===== src/rtl/out_port_pkg.sv =====
// Shared constants and types for the CPU output-port reader.
// Defaults used by out_port_fifo and out_port_reader (see OUT_PORT_DEDUP_EN in the top).
package out_port_pkg;

    localparam int DATA_W_DEF = 8;
    localparam int DEPTH_DEF  = 8;

    // Pointer width for a power-of-two depth; never below one bit.
    function automatic int ptr_w(input int depth);
        return (depth > 1) ? $clog2(depth) : 1;
    endfunction

    localparam int PTR_W = ptr_w(DEPTH_DEF);

    typedef logic [PTR_W:0] count_t;

endpackage


===== src/rtl/out_port_fifo.sv =====
// Generic show-ahead FIFO: head entry is presented on dout while not empty.
// A push on a full FIFO is ignored unless a pop happens in the same cycle.
module out_port_fifo
    import out_port_pkg::*;
#(
    parameter int DEPTH  = DEPTH_DEF,
    parameter int DATA_W = DATA_W_DEF
) (
    input  logic                     clk,
    input  logic                     reset,
    input  logic                     push,
    input  logic                     pop,
    input  logic [DATA_W-1:0]        din,
    output logic [DATA_W-1:0]        dout,
    output logic                     full,
    output logic                     empty,
    output logic [$clog2(DEPTH):0]   count
);

    localparam int PW = ptr_w(DEPTH);
    localparam int CW = $clog2(DEPTH) + 1;

    localparam logic [PW-1:0] PTR_ONE   = PW'(1);
    localparam logic [CW-1:0] CNT_ONE   = CW'(1);
    localparam logic [CW-1:0] CNT_FULL  = CW'(DEPTH);

    logic [DATA_W-1:0] mem [DEPTH];

    logic [PW-1:0] wr_ptr_reg;
    logic [PW-1:0] wr_ptr_next;
    logic [PW-1:0] rd_ptr_reg;
    logic [PW-1:0] rd_ptr_next;
    logic [CW-1:0] count_reg;
    logic [CW-1:0] count_next;

    logic do_push;
    logic do_pop;

    assign empty = (count_reg == '0);
    assign full  = (count_reg == CNT_FULL);

    assign do_pop  = pop && !empty;
    assign do_push = push && (!full || do_pop);

    always_comb begin
        wr_ptr_next = wr_ptr_reg;
        rd_ptr_next = rd_ptr_reg;
        count_next  = count_reg;
        if (do_push) begin
            wr_ptr_next = wr_ptr_reg + PTR_ONE;
        end
        if (do_pop) begin
            rd_ptr_next = rd_ptr_reg + PTR_ONE;
        end
        case ({do_push, do_pop})
            2'b10:   count_next = count_reg + CNT_ONE;
            2'b01:   count_next = count_reg - CNT_ONE;
            default: count_next = count_reg;
        endcase
    end

    always_ff @(posedge clk or posedge reset) begin
        if (reset) begin
            wr_ptr_reg <= '0;
            rd_ptr_reg <= '0;
            count_reg  <= '0;
        end else begin
            wr_ptr_reg <= wr_ptr_next;
            rd_ptr_reg <= rd_ptr_next;
            count_reg  <= count_next;
        end
    end

    // Storage is deliberately not reset; only the pointers define validity.
    always_ff @(posedge clk) begin
        if (do_push) begin
            mem[wr_ptr_reg] <= din;
        end
    end

    assign dout  = mem[rd_ptr_reg];
    assign count = count_reg;

endmodule


===== src/rtl/out_port_reader.sv =====
// Captures CPU output-port writes into a FIFO and serves them over valid/ready.
// Define OUT_PORT_DEDUP_EN to discard writes repeating the last accepted value.
module out_port_reader
    import out_port_pkg::*;
#(
    parameter int DEPTH  = DEPTH_DEF,
    parameter int DATA_W = DATA_W_DEF
) (
    input  logic                     clk,
    input  logic                     reset,
    input  logic                     out_we,
    input  logic [DATA_W-1:0]        out_data,
    output logic                     rd_valid,
    input  logic                     rd_ready,
    output logic [DATA_W-1:0]        rd_data,
    output logic [$clog2(DEPTH):0]   count,
    output logic                     overflow,
    input  logic                     clr_overflow
);

    logic              fifo_full;
    logic              fifo_empty;
    logic [DATA_W-1:0] fifo_dout;

    logic pop;
    logic is_dup;
    logic candidate;
    logic push;
    logic drop;

    logic overflow_reg;
    logic overflow_next;

    assign pop       = !fifo_empty && rd_ready;
    assign candidate = out_we && !is_dup;
    assign push      = candidate && (!fifo_full || pop);
    assign drop      = candidate && fifo_full && !pop;

`ifdef OUT_PORT_DEDUP_EN
    logic [DATA_W-1:0] last_reg;
    logic              last_valid_reg;

    assign is_dup = last_valid_reg && (out_data == last_reg);

    // Only values that actually enter the FIFO become the comparison reference.
    always_ff @(posedge clk or posedge reset) begin
        if (reset) begin
            last_reg       <= '0;
            last_valid_reg <= 1'b0;
        end else if (push) begin
            last_reg       <= out_data;
            last_valid_reg <= 1'b1;
        end
    end
`else
    assign is_dup = 1'b0;
`endif

    // A drop in the same cycle as a clear wins, so no loss goes unreported.
    always_comb begin
        overflow_next = overflow_reg;
        if (clr_overflow) begin
            overflow_next = 1'b0;
        end
        if (drop) begin
            overflow_next = 1'b1;
        end
    end

    always_ff @(posedge clk or posedge reset) begin
        if (reset) begin
            overflow_reg <= 1'b0;
        end else begin
            overflow_reg <= overflow_next;
        end
    end

    out_port_fifo #(
        .DEPTH  (DEPTH),
        .DATA_W (DATA_W)
    ) u_fifo (
        .clk    (clk),
        .reset  (reset),
        .push   (push),
        .pop    (pop),
        .din    (out_data),
        .dout   (fifo_dout),
        .full   (fifo_full),
        .empty  (fifo_empty),
        .count  (count)
    );

    assign rd_valid = !fifo_empty;
    assign overflow = overflow_reg;

    generate
        for (genvar gi = 0; gi < DATA_W; gi++) begin : g_mask
            assign rd_data[gi] = fifo_dout[gi] & rd_valid;
        end
    endgenerate

endmodule


===== config.mk =====
export PLATFORM = ihp-sg13g2
export DESIGN_NAME = out_port_reader
export DESIGN_NICKNAME = d
export VERILOG_FILES = /design/src/rtl/out_port_pkg.sv /design/src/rtl/out_port_fifo.sv /design/src/rtl/out_port_reader.sv
export SDC_FILE = /design/constraint.sdc
export NUM_CORES = 1
export LEC_CHECK = 0
export ABC_AREA = 1
export BUFFER_PORTS_ARGS = -buffer_cell sg13g2_buf_4
export CAP_MARGIN = 20
export CORE_MARGIN = 35
export CORE_UTILIZATION = 50
export CTS_CLUSTER_DIAMETER = 60
export CTS_CLUSTER_SIZE = 4
export DETAILED_ROUTE_END_ITERATION = 16
export MAX_ROUTING_LAYER = Metal4
export PLACE_DENSITY = 0.74
export SKIP_CTS_REPAIR_TIMING = 1
export SYNTH_ARGS = -nofsm -noshare
export SYNTH_HDL_FRONTEND = slang
export SYNTH_SLANG_ARGS = --single-unit

===== constraint.sdc =====
create_clock -name clk -period 1.4 [get_ports clk]
set_clock_uncertainty 0.2 [all_clocks]
set_input_delay 0.14 -clock clk [delete_from_list [all_inputs] [get_ports clk]]
set_output_delay 0.14 -clock clk [all_outputs]
set_load 0.02 [all_outputs]

### Word-level counts from Yosys, hierarchy flattened

Memories as Yosys holds them, arrays and structs flattened.
Cells that the tools add are included.

| cells by class | value |
|---|---|
| multiplexer cells | 5 |
| bitwise gates (word level) | 8 |
| equal/unequal tests | 3 |
| reductions and logical operators | 14 |
| add/subtract/negate cells | 4 |

Operators by type and width:

| kind | number |
|---|---|
| $and 1x1->1 | 8 |
| $pmux 4 s2 | 1 |
| $add 3x1->3 const B | 2 |
| $logic_and 1x1->1 | 6 |
| $add 4x1->4 const B | 1 |
| $eq 4x4->1 const B | 1 |
| $logic_not 4->1 | 1 |
| $mux 1 | 4 |
| $reduce_bool 2->1 | 2 |
| $sub 4x1->4 const B | 1 |
| $logic_not 1->1 | 3 |
| $eq 2x1->1 const B | 1 |
| $eq 2x2->1 const B | 1 |
| $logic_or 1x1->1 | 2 |

| storage, ports and cells | value |
|---|---|
| RAM bits | 64 |
| word-level logic and storage cells | 39 |
| output and inout port bits | 14 |
| register bits | 11 |
| memories kept | 1 |

Memories:

| memory | depth | width | rd ports | clocked after Yosys merged registers in | wr ports | RTL line | text |
|---|---|---|---|---|---|---|---|
| u_fifo.mem | 8 | 8 | 1 | 0 | 1 | out_port_fifo.sv:27 | `logic [DATA_W-1:0] mem [DEPTH];` |

### Longest topological paths before layout

Gate-level depths: netlist (run 1).

| depth | value |
|---|---|
| word-level depth | 8 |
| mapped depth | 11 |
| gate-level depth less buffers | 10 |

### Cells and area by module

Synthesis (run 1) repeated with hierarchy kept, for this count alone.

| second synthesis, totals | value |
|---|---|
| cells, all modules | 381 |
| area total of the unflattened synthesis | 6,471.5 µm² |

Modules (own cells, without submodules):

| module | instances | cells each | area an instance (µm²) |
|---|---|---|---|
| out_port_fifo | 1 | 363 | 6,277.4 |
| out_port_reader | 1 | 18 | 194.1 |

### Worst setup path after synthesis (run 1)

Ideal clock, no wire load.

| timing path | value |
|---|---|
| path kind | reg2reg |
| start point | reg u_fifo.count_reg[0], in the netlist u_fifo.count[0] |
| end point | mem u_fifo.mem[1][0] (netlist bit) |
| period minus slack after synthesis | 1,285 ps |
| library setup time | 127 ps |
| cell stages (with the launch flop) | 9 |
| arrival | 957 ps |
| setup slack | 115 ps |
| path through | dfrbpq_1 > inv_4 > nand4_1 > nand2_2 > nor2b_2 > nand3_1 > buf_4 > buf_8 > o21ai_1 |

| between the ends | value |
|---|---|
| cells in the longest elaborated chain, start to end | 8 |
| elaborated cells on any way between the ends | 12 |
| those cells by class | eq/ne (1); mux (2); reduce/logical (9) |

RTL lines:

| what | RTL line | text |
|---|---|---|
| start: declaration | out_port_fifo.sv:33 | `logic [CW-1:0] count_reg;` |
| start signal: assignment | out_port_fifo.sv:70 | `count_reg <= count_next;` |
| $logic_not 4->1 | out_port_fifo.sv:39 | `assign empty = (count_reg == '0);` |
| $logic_not 1->1 | out_port_fifo.sv:42, out_port_reader.sv:34 |  |
| $logic_and 1x1->1 | out_port_reader.sv:34 | `assign pop = !fifo_empty && rd_ready;` |
| $logic_or 1x1->1 or $logic_and 1x1->1 (tied branches) | out_port_reader.sv:36, out_port_fifo.sv:42 |  |
| $logic_and 1x1->1 or $logic_or 1x1->1 (tied branches) | out_port_reader.sv:36, out_port_fifo.sv:43 |  |
| $logic_and 1x1->1 * | out_port_fifo.sv:43 | `assign do_push = push && (!full \|\| do_pop);` |
| $mux 1 * | out_port_fifo.sv:76 | `if (do_push) begin` |
| $mux 1 (not written as such) * | out_port_fifo.sv:77 | `mem[wr_ptr_reg] <= din;` |
| end: declaration | out_port_fifo.sv:27 |  |

Mark *: on every way between the ends. The rest lies on a longest branch, timed or not.

### Final worst setup path (run 1)

| timing path | value |
|---|---|
| start point | reg u_fifo.rd_ptr_reg[1] |
| end point | out rd_data[2] |

| between the ends | value |
|---|---|
| cells in the longest elaborated chain, start to end | 2 |

RTL lines:

| what | RTL line | text |
|---|---|---|
| start: declaration | out_port_fifo.sv:31 | `logic [PW-1:0] rd_ptr_reg;` |
| start signal: assignment | out_port_fifo.sv:69 | `rd_ptr_reg <= rd_ptr_next;` |
| $mem_v2 8x8 | n/a |  |
| $and 1x1->1 | out_port_reader.sv:98 | `assign rd_data[gi] = fifo_dout[gi] & rd_valid;` |
| end: declaration | out_port_reader.sv:15 | `output logic [DATA_W-1:0] rd_data,` |

Every way passes these cells.

==> results.txt, run 1 <==
The final routed DRC violation total is 0. Data on the critical path is required at its endpoint by 1.06 ns. For this run, the number of Yosys warnings is 1. For this run, global-route usage on Metal3 was measured as 0.08046. The number of port buffers came out at 26. The distinct cell type count of the synthesized netlist came out at 23. The routed length on Metal3 came out at 5542 um. The Metal4 routing resource usage after global routing is 0.002958. The final RePlAce weighted congestion came out at 0.6057.

The number of global-route vias before repair is 2967. The post-synthesis instance total is 400. Dividing the detail-routed wire length by the instance count gives 23.16 um. The reported leakage power came out at 321.1 nW. The simple logic cell fraction of the synthesized area is 0.2418. The max-capacitance violation count came out at 0.

The amount of wire on Metal4 after detailed routing came out at 789 um. For this run, the detailed router's first-pass iteration total came to 4. The number of antenna violations at the first check in global routing is 0. The number of I/O pins is 27. The worst register-to-register path begins at u_fifo.count[0].

The upper clock frequency limit is 652.7 MHz. The xor/xnor cell area share of the yosys netlist came out at 0.01753. The share of the core filled with cells is 0.6679.

The cell at the root of the clock tree is sg13g2_buf_4. The post-layout instance area is 0.008399 mm2. Setup repair after global routing could not meet its margin everywhere. After filler insertion, the fill cell instance count of the layout stands at 603. The measured slew at the worst slew-check pin is 0.2673 ns.

The effective utilization at floorplan came out at 0.5269. The count of antenna-violating nets left after detailed routing came out at 0. The final worst-path cycle share is 1.094. For this run, the register share of the synthesized area comes to 0.5545. The floorplan has 29 rows. The summed negative setup slack over all endpoints came out at -0.9407 ns.

For this run, the total global-route usage over all layers was measured as 0.06981. The TritonCTS clock tree is built. The number of synthesized register bits came out at 75.

The detailed router placed 3100 vias in this run. The initial DRC count is 173. Once detailed placement completed, the half-perimeter wirelength came to 9811 um. The number of antenna repair diodes is 0.

The flip-flop count of the largest register after layout came out at 64. The area added between synthesis and finish is 26.75%. By startpoint and endpoint, the worst setup path is classified as reg2out. The largest net degree at the start of global routing came out at 17. In this run the most critical hold path is launched from rd_ready.

After synthesis, the share of cell area in mux cells is 0. The leftover overflow at the end of global routing came out at 0. The floorplan core area is 0.01258 mm2. The library cell used most frequently in the layout, excluding fill and tap cells, is sg13g2_nand2_1. The synthesized cell area is 0.006626 mm2.

The clock-pin slew on the worst setup and hold paths came out at 0.03 ns. The number of hold violations in the final report came out at 0. Data on the critical path arrives at its endpoint at 1.19 ns. The layer flagged by global routing as most heavily used is Metal2. The highest net fanout along the worst path is 6. The die is 185.1 um tall.

The number of vias per cell after detailed routing is 5.606. The number of pins with negative max-slew slack in the final report is 0. In this run the worst hold path is classified as in2reg. The clock net in this run drives a total of 75 sinks.

The number of nets in the layout is 563. The die covers 0.03427 mm2. The synthesized-area fraction occupied by ao, oa, aoi and oai cells is 0.1218. The post-detailed-routing wire length is 12810 um. The H-tree depth is 4. The final setup violation count came out at 8. The start point of the critical path is u_fifo.rd_ptr_reg[1]. STA classifies the critical path endpoint as an output pin.

The clock buffer count from CTS came out at 17. The width of the chip came out at 185.1 um. By area, the combinational part of the netlist is dominated by simple AND/OR/NAND/NOR gates. The share of cells above drive strength 1 is 0.1718. The relative slew slack is 0.8934.

Counting I/O delays and the setup requirement, the final critical path takes 1.532 ns. During tapcell insertion the tool placed 0 well taps. The global-route wire length before repair is 19480 um.

The final reports fail on max-fanout violations, negative setup slack. The flow ran to the end, but the final reports show violations. The placed instance area came out at 0.007519 mm2. The worst setup path is launched from a flop. The minimum setup slack in the final design came out at -0.1320 ns. In the layout the commonest cells are 78 x sg13g2_nand2_1, 70 x sg13g2_dfrbpq_1, 67 x sg13g2_o21ai_1. The max-fanout violation count is 1. No sink is reached through more buffers than the 2 on the longest clock path.

The power density of the placed cells is 1098 mW/mm2. The clock latency at the later pin of the worst-skew pair came out at 0.33 ns. The synthesized area divided by synthesized cell count is 16.57 um2.

In the global route stage, Metal2 resource usage came out at 0.1232. The Metal2 wire length came out at 6477 um. The worst voltage drop across the vdd grid is 0.02114 V.
==> stage by stage <==
step	worst slack [ns]	hold WS (ns)	power, mW	cells
CTS	-0.2929	-0.2074	8.913	529
global route	-0.2345	0.04986	9.756	553
detailed placement	0.02166	0.08139	7.451	507
global placement	0.04933	0.07615	7.362	507
floorplan	0.1155	0.06068	6.368	463
finish	-0.1320	0.04636	9.224	553
==> metal layers <==
| layer | part of all wire | vias to the layer above |
|---|---|---|
| Metal5 | 0 | - |
| Metal3 | 0.43 | 89 |
| Metal4 | 0.062 | 0 |
| Metal1 | - | 1629 |
| Metal2 | 0.51 | 1382 |
==> cell families after synthesis <==
| kind of cell | after synthesis |
|---|---|
| flops | 75 |
| other cells | 1 |
| buf+inv | 42 |
| simple gates | 187 |
| compound gates | 87 |
| xor+xnor | 8 |
==> critical path, stage by stage (launching register included) <==
cell and delay (ns):
sg13g2_dfrbpq_2 0.21, sg13g2_inv_4 0.04, sg13g2_nor2_2 0.13, sg13g2_buf_2 0.13, sg13g2_a22oi_1 0.08, sg13g2_nand3_1 0.05
sg13g2_and3_1 0.13, sg13g2_buf_8 0.08
==> cell usage after synthesis, drive strengths merged <==
cell,n,area share
a22oi,7,0.011
nor2b,3,0.0047
o21ai,67,0.092
buf,21,0.045
inv,21,0.018
dfrbpq,75,0.55
nand2,91,0.11
xnor2,8,0.018
nand4,1,0.0016
nand3,41,0.056
nor2,8,0.010
a21oi,13,0.019
and3,8,0.015
nand2b,35,0.048
tiehi,1,0.0011
==> report_power, final <==
part	total, mW	switching [mW]	internal (mW)
Combinational	3.16	1.58	1.58
Sequential	4.62	0.398	4.23
Clock	1.44	0.569	0.871
==> path summary, 6_finish.rpt <==
path                                         to  slack [ns]  cells after the start
max in group asynchronous  u_fifo.rd_ptr_reg[0]        0.42                      4
hold / removal             u_fifo.wr_ptr_reg[0]        0.05                      6
hold reg to reg                u_fifo.mem[1][6]        0.09                      2
setup / recovery                     rd_data[2]       -0.13                      7
setup reg to reg               u_fifo.mem[3][4]        0.02                      8
min in group asynchronous       u_fifo.count[3]        0.25                      3
==> area by class of cell <==
cell class                 instances  area (um2)  share of cell area
sequential                        75        3683              0.4385
clock inverter                     5       27.22            0.003240
clock buffer                      17       391.9             0.04666
timing repair buffer              89        1161              0.1383
tie                               64       464.5             0.05530
multi-input combinational        282        2538              0.3022
inverter                          21       132.5             0.01577
(Power assumes the default switching activity.)
==> run 2: changes to the inputs <==
--- a/config.mk
+++ b/config.mk
@@ -14,7 +14,7 @@
 export CTS_CLUSTER_SIZE = 4
 export DETAILED_ROUTE_END_ITERATION = 16
 export MAX_ROUTING_LAYER = Metal4
-export PLACE_DENSITY = 0.74
+export PLACE_DENSITY = 0.7
 export SKIP_CTS_REPAIR_TIMING = 1
 export SYNTH_ARGS = -nofsm -noshare
 export SYNTH_HDL_FRONTEND = slang
==> run 2 against run 1 <==
Net effect: the run still ends with max-fanout violations, negative setup slack unresolved; routed wire length shrank 1.5%; maximum frequency shrank 2.4%; total power shrank 0.50%; combinational power is essentially flat; sequential power is essentially flat; worst hold slack lost 0.030 ns; count of clock-buffer cells in the layout is the same; final cell count shrank 1.3%; non-clock buffer count shrank 7; largest power group unchanged.
==> results.txt, run 2 (synthesis results as in run 1) <==
The number of pins with negative max-slew slack in the final report was 0 (unchanged). The number of global-route vias before repair was 2984 (+0.57%). The highest net fanout along the worst path came out at 8 (+2). The detail-routed net length per standard cell came to 23.10 um (-0.24%).

The flip-flop count of the largest register after layout was 64 (unchanged). The minimum setup slack in the final design came out at -0.1700 ns (-0.03794 ns). The die extent in y came to 185.1 um (unchanged).

The startpoint-to-endpoint class of the critical path is reg2out. The worst voltage drop across the vdd grid came out at 0.01159 V (-45%). The share of cells above drive strength 1 was 0.1832 (+0.01136). Leaving out fill and tap cells, the most frequent cell in the layout is sg13g2_nand2_1.

The fill cell instance count of the final layout is 620 (+2.8%). The H-tree depth came out at 4 (unchanged). The width of the chip was 185.1 um (unchanged). The flow ran to the end, but the final reports show violations. The final critical delay including setup and external delays came to 1.570 ns (+0.03794 ns). The cell at the root of the clock tree is sg13g2_buf_4. The number of antenna violations at the first check in global routing came out at 0 (unchanged).

The die footprint is 0.03427 mm2 (unchanged). The number of port buffers came to 26 (unchanged). The floorplan core area is 0.01258 mm2 (unchanged). The number of antenna repair diodes came out at 0 (unchanged). The reported leakage power is 320.9 nW (about the same).

The final reports fail on max-fanout violations, negative setup slack. The via count of the routed design is 2994 (-3.4%). The number of hold violations in the final report is 0 (unchanged). The final worst-path cycle share came out at 1.121 (+0.02710). The number of vias per cell after detailed routing is 5.484 (-2.2%). The leftover overflow at the end of global routing is 0 (unchanged). The area taken by flip-flops and latches came to 0.003681 mm2 (about the same). The count of clock tree sinks came out at 75 (unchanged). The internal power component came to 6.626 mW (-0.80%). The power share of the clock group came out at 0.158 (+0.002). The required time reported for the critical path endpoint was 1.06 ns (about the same). The clock latency at the later pin of the worst-skew pair came to 0.33 ns (about the same). The effective utilization at floorplan is 0.5269 (unchanged). The placed instance area is 0.007508 mm2 (-0.14%). The worst setup path is launched from a flop. The final setup violation count was 8 (unchanged). The measured slew at the worst slew-check pin came out at 0.2456 ns (-0.02167 ns). The initial DRC count came out at 145 (-16%). The sum of internal, switching and leakage power came to 9.178 mW (-0.50%).

The clock-pin slew on the worst setup and hold paths came to 0.04 ns (about the same). The maximum clock path buffer count came out at 2 (unchanged). The power density of the placed cells came to 1100 mW/mm2 (+0.13%). The part of the power in combinational logic came to 0.341 (-0.002). The post-DP HPWL is 9542 um (-2.7%). The detailed-routing iteration count for the pre-antenna-repair pass is 4 (unchanged).

The clock buffer count from CTS came to 17 (unchanged). The proportion of total power due to net switching came out at 0.2781 (+0.002185). The data arrival at the endpoint of the critical path was 1.23 ns (+0.04 ns).

The max-fanout violation count came out at 1 (unchanged). The area added between synthesis and finish is 25.96%. The largest net degree at the start of global routing came to 17 (unchanged).

The library cells used most frequently in the layout, excluding fill and tap cells, are 78 x sg13g2_nand2_1, 71 x sg13g2_dfrbpq_1, 67 x sg13g2_o21ai_1. The area of combinational cells with multiple inputs is 0.002533 mm2 (-0.21%). The count of antenna-violating nets left after detailed routing came to 0 (unchanged).

The net switching power came out at 2.552 mW (+0.29%). The count of standard-cell rows came out at 29 (unchanged). The upper clock frequency limit came to 637.0 MHz (-2.4%). The global-route wire length before repair is 19130 um (-1.8%). The tap cell instance count came out at 0 (unchanged). The final RePlAce weighted congestion was 0.6101 (+0.73%). The number of nets in the layout was 556 (-1.2%). The global-route usage over all layers is 0.06796 (-0.001852). The kind of path behind the tightest hold check is in2async. Setup repair after global routing could not meet its margin everywhere.

TritonCTS built the clock tree. The sequential cell fraction of total power came to 0.501 (about the same). The post-detailed-routing wire length came out at 12620 um (-1.5%). The max-capacitance violation count came out at 0 (unchanged). The number of I/O pins is 27 (unchanged). The post-layout instance area is 0.008346 mm2 (-0.63%). The relative slew slack is 0.9021 (+0.008643). The final routed DRC violation total is 0 (unchanged). The kind of end point of the critical path is an output pin.

The worst-case register-to-register setup slack is 0.07 ns (+0.05 ns).
[run 2: cell types whose count changed in the layout (fill, tap and decap cells not counted), sizes merged]
cell         change
dlygate4sd3      -1
buf              -6
[run 2: critical path, stage by stage, from the launching register on]
cell	delay, ns
sg13g2_dfrbpq_2	0.19
sg13g2_inv_2	0.05
sg13g2_buf_8	0.08
sg13g2_buf_2	0.10
sg13g2_nand3_1	0.16
sg13g2_nand3_1	0.07
sg13g2_and3_1	0.14
sg13g2_buf_4	0.11
[run 2: metrics by stage]
step / hold WS [ns] / setup WS [ns] / util / instances / setup TNS [ns]
after floorplan: 0.06068 / 0.1155 / - / 463 / 0
after global placement: 0.07458 / 0.02185 / 0.5970 / 506 / 0
after detailed placement: 0.07855 / 0.002693 / 0.5970 / 506 / 0
after CTS: -0.1970 / -0.3551 / 0.6304 / 528 / -2.388
after global routing: 0.001389 / -0.2518 / 0.6637 / 546 / -1.877
final: 0.01667 / -0.1700 / 0.6637 / 546 / -1.093
[run 2: routing by layer]
layer	global-route usage	part of all wire	wire length, um
Metal3	0.08300	0.45	5738
Metal4	0	0.016	196
Metal5	-	0	0
Metal2	0.1169	0.53	6679
[run 2: layout make-up]
cell class / count / share of cell area
Sequential cell: 75 / 0.4411
Tie cell: 64 / 0.05565
Inverter: 21 / 0.01543
Clock inverter: 5 / 0.003261
Multi-Input combinational cell: 282 / 0.3035
Timing Repair Buffer: 82 / 0.1341
Clock buffer: 17 / 0.04696
[run 2: path summary, 6_finish.rpt]
kind,from,to,depth (start not counted)
setup / recovery,u_fifo.rd_ptr_reg[1],rd_data[0],7
hold / removal,reset,u_fifo.wr_ptr_reg[2],2
setup reg to reg,u_fifo.count[0],u_fifo.count[3],9
hold reg to reg,u_fifo.mem[7][2],u_fifo.mem[7][2],2
max in group asynchronous,reset,u_fifo.count[3],3
min in group clk,u_fifo.mem[7][2],u_fifo.mem[7][2],2
[run 2: power by group through the flow]
stage / sequential, mW / clock, mW / combinational (mW)
floorplan: 4.52 / 0 / 1.85
global placement: 4.59 / 0 / 2.71
detailed placement: 4.61 / 0 / 2.78
CTS: 4.59 / 1.47 / 2.80
global route: 4.66 / 1.56 / 3.45
finish: 4.60 / 1.45 / 3.13
==> run 3: changes to the inputs <==
--- a/config.mk
+++ b/config.mk
@@ -16,6 +16,8 @@
 export MAX_ROUTING_LAYER = Metal4
 export PLACE_DENSITY = 0.7
 export SKIP_CTS_REPAIR_TIMING = 1
+export SKIP_LAST_GASP = 1
 export SYNTH_ARGS = -nofsm -noshare
 export SYNTH_HDL_FRONTEND = slang
+export SYNTH_HIERARCHICAL = 1
 export SYNTH_SLANG_ARGS = --single-unit
==> run 3 against run 2 <==
Net effect: the run ends with negative hold slack, max-fanout violations, negative setup slack unresolved; area after synthesis down 2.3%; via count up 5.9%; die area down 1.5%; clock power up 8%; critical path type unchanged; highest routed layer unchanged.
==> results.txt, run 3 <==
The via count of the routed design came to 3171 (+5.9%). Summed over all instances, the cell type with the most area after synthesis is sg13g2_dfrbpq_1. The minimum setup slack in the final design came out at -0.2961 ns (-0.1262 ns). The most common flop cell mapped by yosys is sg13g2_dfrbpq_1. The maximum clock path buffer count is 2 (unchanged). The count of standard-cell rows is 29 (unchanged). The distinct cell type count of the synthesized netlist is 27 (+17%).

The number of vias per cell after detailed routing came out at 5.524 (+0.75%). The part of the power in combinational logic is 0.382 (+0.041). The startpoint of the most critical register-to-register path is u_fifo/count[1]. The clock-pin slew on the worst setup and hold paths is 0.04 ns (about the same). The width of the chip is 183.8 um (-0.73%). The worst setup path is captured at an output pin. The data arrival at the endpoint of the critical path is 1.36 ns (+0.13 ns).

The internal power component came out at 7.254 mW (+9.5%). The share of the core filled with cells was 0.7469 (+0.08325). The most common library cell in the layout ignoring fill and taps is sg13g2_dfrbpq_1.

The die footprint is 0.03377 mm2 (-1.5%). The commonest cells after synthesis are 75 x sg13g2_dfrbpq_1, 64 x sg13g2_nand2_1, 57 x sg13g2_o21ai_1. The final critical delay including setup and external delays came out at 1.696 ns (+0.1262 ns). The worst slack at placement is -0.2034 ns (-0.2061 ns).

The final setup violation count is 77 (+69). The reported leakage power is 275.7 nW (-14%). The share of the synthesized area in the top cell type is 0.5677 (+0.01323). The cell at the root of the clock tree is sg13g2_buf_4. The number of pins with negative max-slew slack in the final report came to 0 (unchanged).

The highest net fanout along the worst path is 6 (-2). The max-fanout violation count came out at 1 (unchanged). The area of combinational cells with multiple inputs came out at 0.002740 mm2 (+8.2%). The worst hold path begins at rd_ready. The H-tree depth came out at 4 (unchanged). The flip-flop count of the largest register after layout is 64 (unchanged).

The number of antenna violations at the first check in global routing is 0 (unchanged). The die extent in y came to 183.8 um (-0.73%). The sequential cell fraction of total power is 0.465 (-0.036).

The leftover overflow at the end of global routing is 0 (unchanged). The final reports fail on negative hold slack, max-fanout violations, negative setup slack. The run finished, with violations left. The sum of internal, switching and leakage power came out at 10.14 mW (+11%).

The most instantiated library cell after synthesis is sg13g2_dfrbpq_1. The proportion of total power due to net switching came out at 0.2848 (+0.006751). The fill cell instance count of the final layout came out at 524 (-15%). The detailed-routing iteration count for the pre-antenna-repair pass came out at 4 (unchanged). The warning count from the yosys run is 4 (+3). The post-DP HPWL came out at 9860 um (+3.3%).

The number of port buffers was 26 (unchanged). The synthesized area divided by synthesized cell count is 16.99 um2 (+2.5%). The final routed DRC violation total came out at 0 (unchanged). The number of hold violations in the final report was 1 (+1).

The sequential share of the synthesized area was 0.5677 (+0.01323). The number of antenna repair diodes came out at 0 (unchanged). The power share of the clock group is 0.153 (-0.005).

The start point of the critical path is u_fifo/rd_ptr_reg[0]. The count of clock tree sinks is 75 (unchanged). The upper clock frequency limit came to 589.6 MHz (-7.4%). The initial DRC count is 223 (+54%). The final RePlAce weighted congestion is 0.6121 (+0.33%). The worst voltage drop across the vdd grid is 0.01304 V (+13%).

The number of I/O pins came out at 27 (unchanged). The effective utilization at floorplan is 0.5212 (-0.005722). The final worst-path cycle share is 1.212 (+0.09012). TritonCTS built the clock tree. The kind of path behind the tightest hold check is in2reg. The clock latency at the later pin of the worst-skew pair is 0.34 ns (about the same). The detail-routed net length per standard cell is 23.32 um (+0.94%).

The number of standard cells in the layout, taps in and fillers out came out at 574 (+5.1%). Compared with the post-synthesis result, the final layout area differs by 43.31%. The count of antenna-violating nets left after detailed routing came to 0 (unchanged). Setup repair after global routing could not meet its margin everywhere. The synthesized cell area is 0.006472 mm2 (-2.3%).

The number of synthesized register bits came out at 75 (unchanged). The post-detailed-routing wire length is 13390 um (+6.1%). The largest net degree at the start of global routing is 17 (unchanged). The relative slew slack was 0.8823 (-0.01980). The area taken by flip-flops and latches is 0.003685 mm2 (about the same). The number of nets in the layout is 574 (+3.2%). The global-route usage over all layers was 0.07107 (+0.003116). The startpoint-to-endpoint class of the critical path is reg2out. The floorplan core area is 0.01242 mm2 (-1.3%).

The required time reported for the critical path endpoint came out at 1.06 ns (about the same). The share of cells above drive strength 1 is 0.3571 (+0.1740). The number of global-route vias before repair is 3131 (+4.9%). The global-route wire length before repair is 19790 um (+3.5%). The post-synthesis instance total came out at 381 (-4.8%). The net switching power came to 2.889 mW (+13%). The top cell types in the final layout, fill and taps aside, are 69 x sg13g2_dfrbpq_1, 64 x sg13g2_tiehi, 63 x sg13g2_nand2_2.

The max-capacitance violation count was 0 (unchanged). The power density of the placed cells was 1094 mW/mm2 (-0.55%). Sorting the synthesized cells by area gives the leading types as sg13g2_dfrbpq_1 57%, sg13g2_o21ai_1 8.0%, sg13g2_nand2_1 7.2%. The total instance count after detailed placement came to 520 (+2.8%).

The worst setup path is launched from a flop. The final worst hold slack was -0.001321 ns (-0.01799 ns). The measured slew at the worst slew-check pin is 0.2952 ns (+0.04964 ns).

The tap cell instance count is 0 (unchanged). The clock buffer count from CTS came to 17 (unchanged).
==> run 3: changes by cell type in the layout (fill, tap and decap cells not counted), sizes merged, moves of 4 or more <==
cell	previous run	this run
nand3	41	12
nand2	91	73
and3	8	1
buf	87	131
o21ai	67	57
a221oi	0	10
inv	26	38
a21oi	13	25
a22oi	7	11
nor2b	3	13
nor2	8	26
nand2b	35	7
mux2	0	10
==> run 3: critical path: stages (launching register included) <==
cell	delay, ns
sg13g2_dfrbpq_2	0.24
sg13g2_buf_8	0.11
sg13g2_buf_8	0.08
sg13g2_o21ai_1	0.07
sg13g2_a21oi_1	0.08
sg13g2_a221oi_1	0.05
sg13g2_a22oi_1	0.11
sg13g2_nor2b_2	0.14
sg13g2_buf_4	0.13
==> run 3: metal layers <==
layer	track usage	vias to the layer above	wire [um]
Metal5	-	-	0
Metal3	0.08566	74	5845
Metal1	-	1654	-
Metal4	0.0002586	0	444
Metal2	0.1235	1443	7097
==> run 3: power by group through the flow <==
| stage | registers, mW | logic [mW] | clock network (mW) |
|---|---|---|---|
| after floorplan | 4.58 | 1.89 | 0 |
| after global placement | 4.63 | 3.11 | 0 |
| after detailed placement | 4.65 | 3.18 | 0 |
| after CTS | 4.63 | 3.20 | 1.58 |
| after global routing | 4.78 | 4.24 | 1.66 |
| final | 4.72 | 3.87 | 1.56 |
==> run 3: cell type report <==
cell class | instances | area share
Inverter | 33 | 0.02191
Sequential cell | 75 | 0.3973
Clock inverter | 5 | 0.002934
Tie cell | 64 | 0.05008
Clock buffer | 27 | 0.05008
Multi-Input combinational cell | 255 | 0.2954
Timing Repair Buffer | 115 | 0.1823
==> run 3: cell families (layout without fill, tap and decap cells) <==
group                  count (synthesis)  in the layout  synth area share
other                                  1             64          0.001121
multiplexers                          10             10           0.02804
flip-flops                            75             75            0.5677
buffers and inverters                 50            180           0.05776
AND/OR/NAND/NOR                      135            135            0.1721
AO/OA/AOI/OAI                        103            103            0.1575
XOR/XNOR                               7              7           0.01570
==> run 3: worst paths after layout <==
path                                             end  slack (ns)  cells past startpoint
worst max register to register      u_fifo/mem[3][5]       -0.20                     16
worst max-delay path                      rd_data[6]       -0.30                      8
worst min register to register      u_fifo/mem[4][0]        0.09                      2
worst min-delay path            u_fifo/wr_ptr_reg[1]      -0.001                      7
max in group asynchronous       u_fifo/wr_ptr_reg[1]        0.45                      4
min in group asynchronous                   overflow        0.19                      3
==> run 3: stage by stage <==
step	instance area [um2]	TNS [ns]	hold slack, ns
2_1_floorplan	7053	-11.60	0.03267
3_3_place_gp	7911	-5.013	0.07519
3_5_place_dp	7911	-7.930	0.07974
4_1_cts	8402	-11.49	-0.2445
5_1_grt	9275	-21.40	0.008650
6_report	9275	-10.61	-0.001321
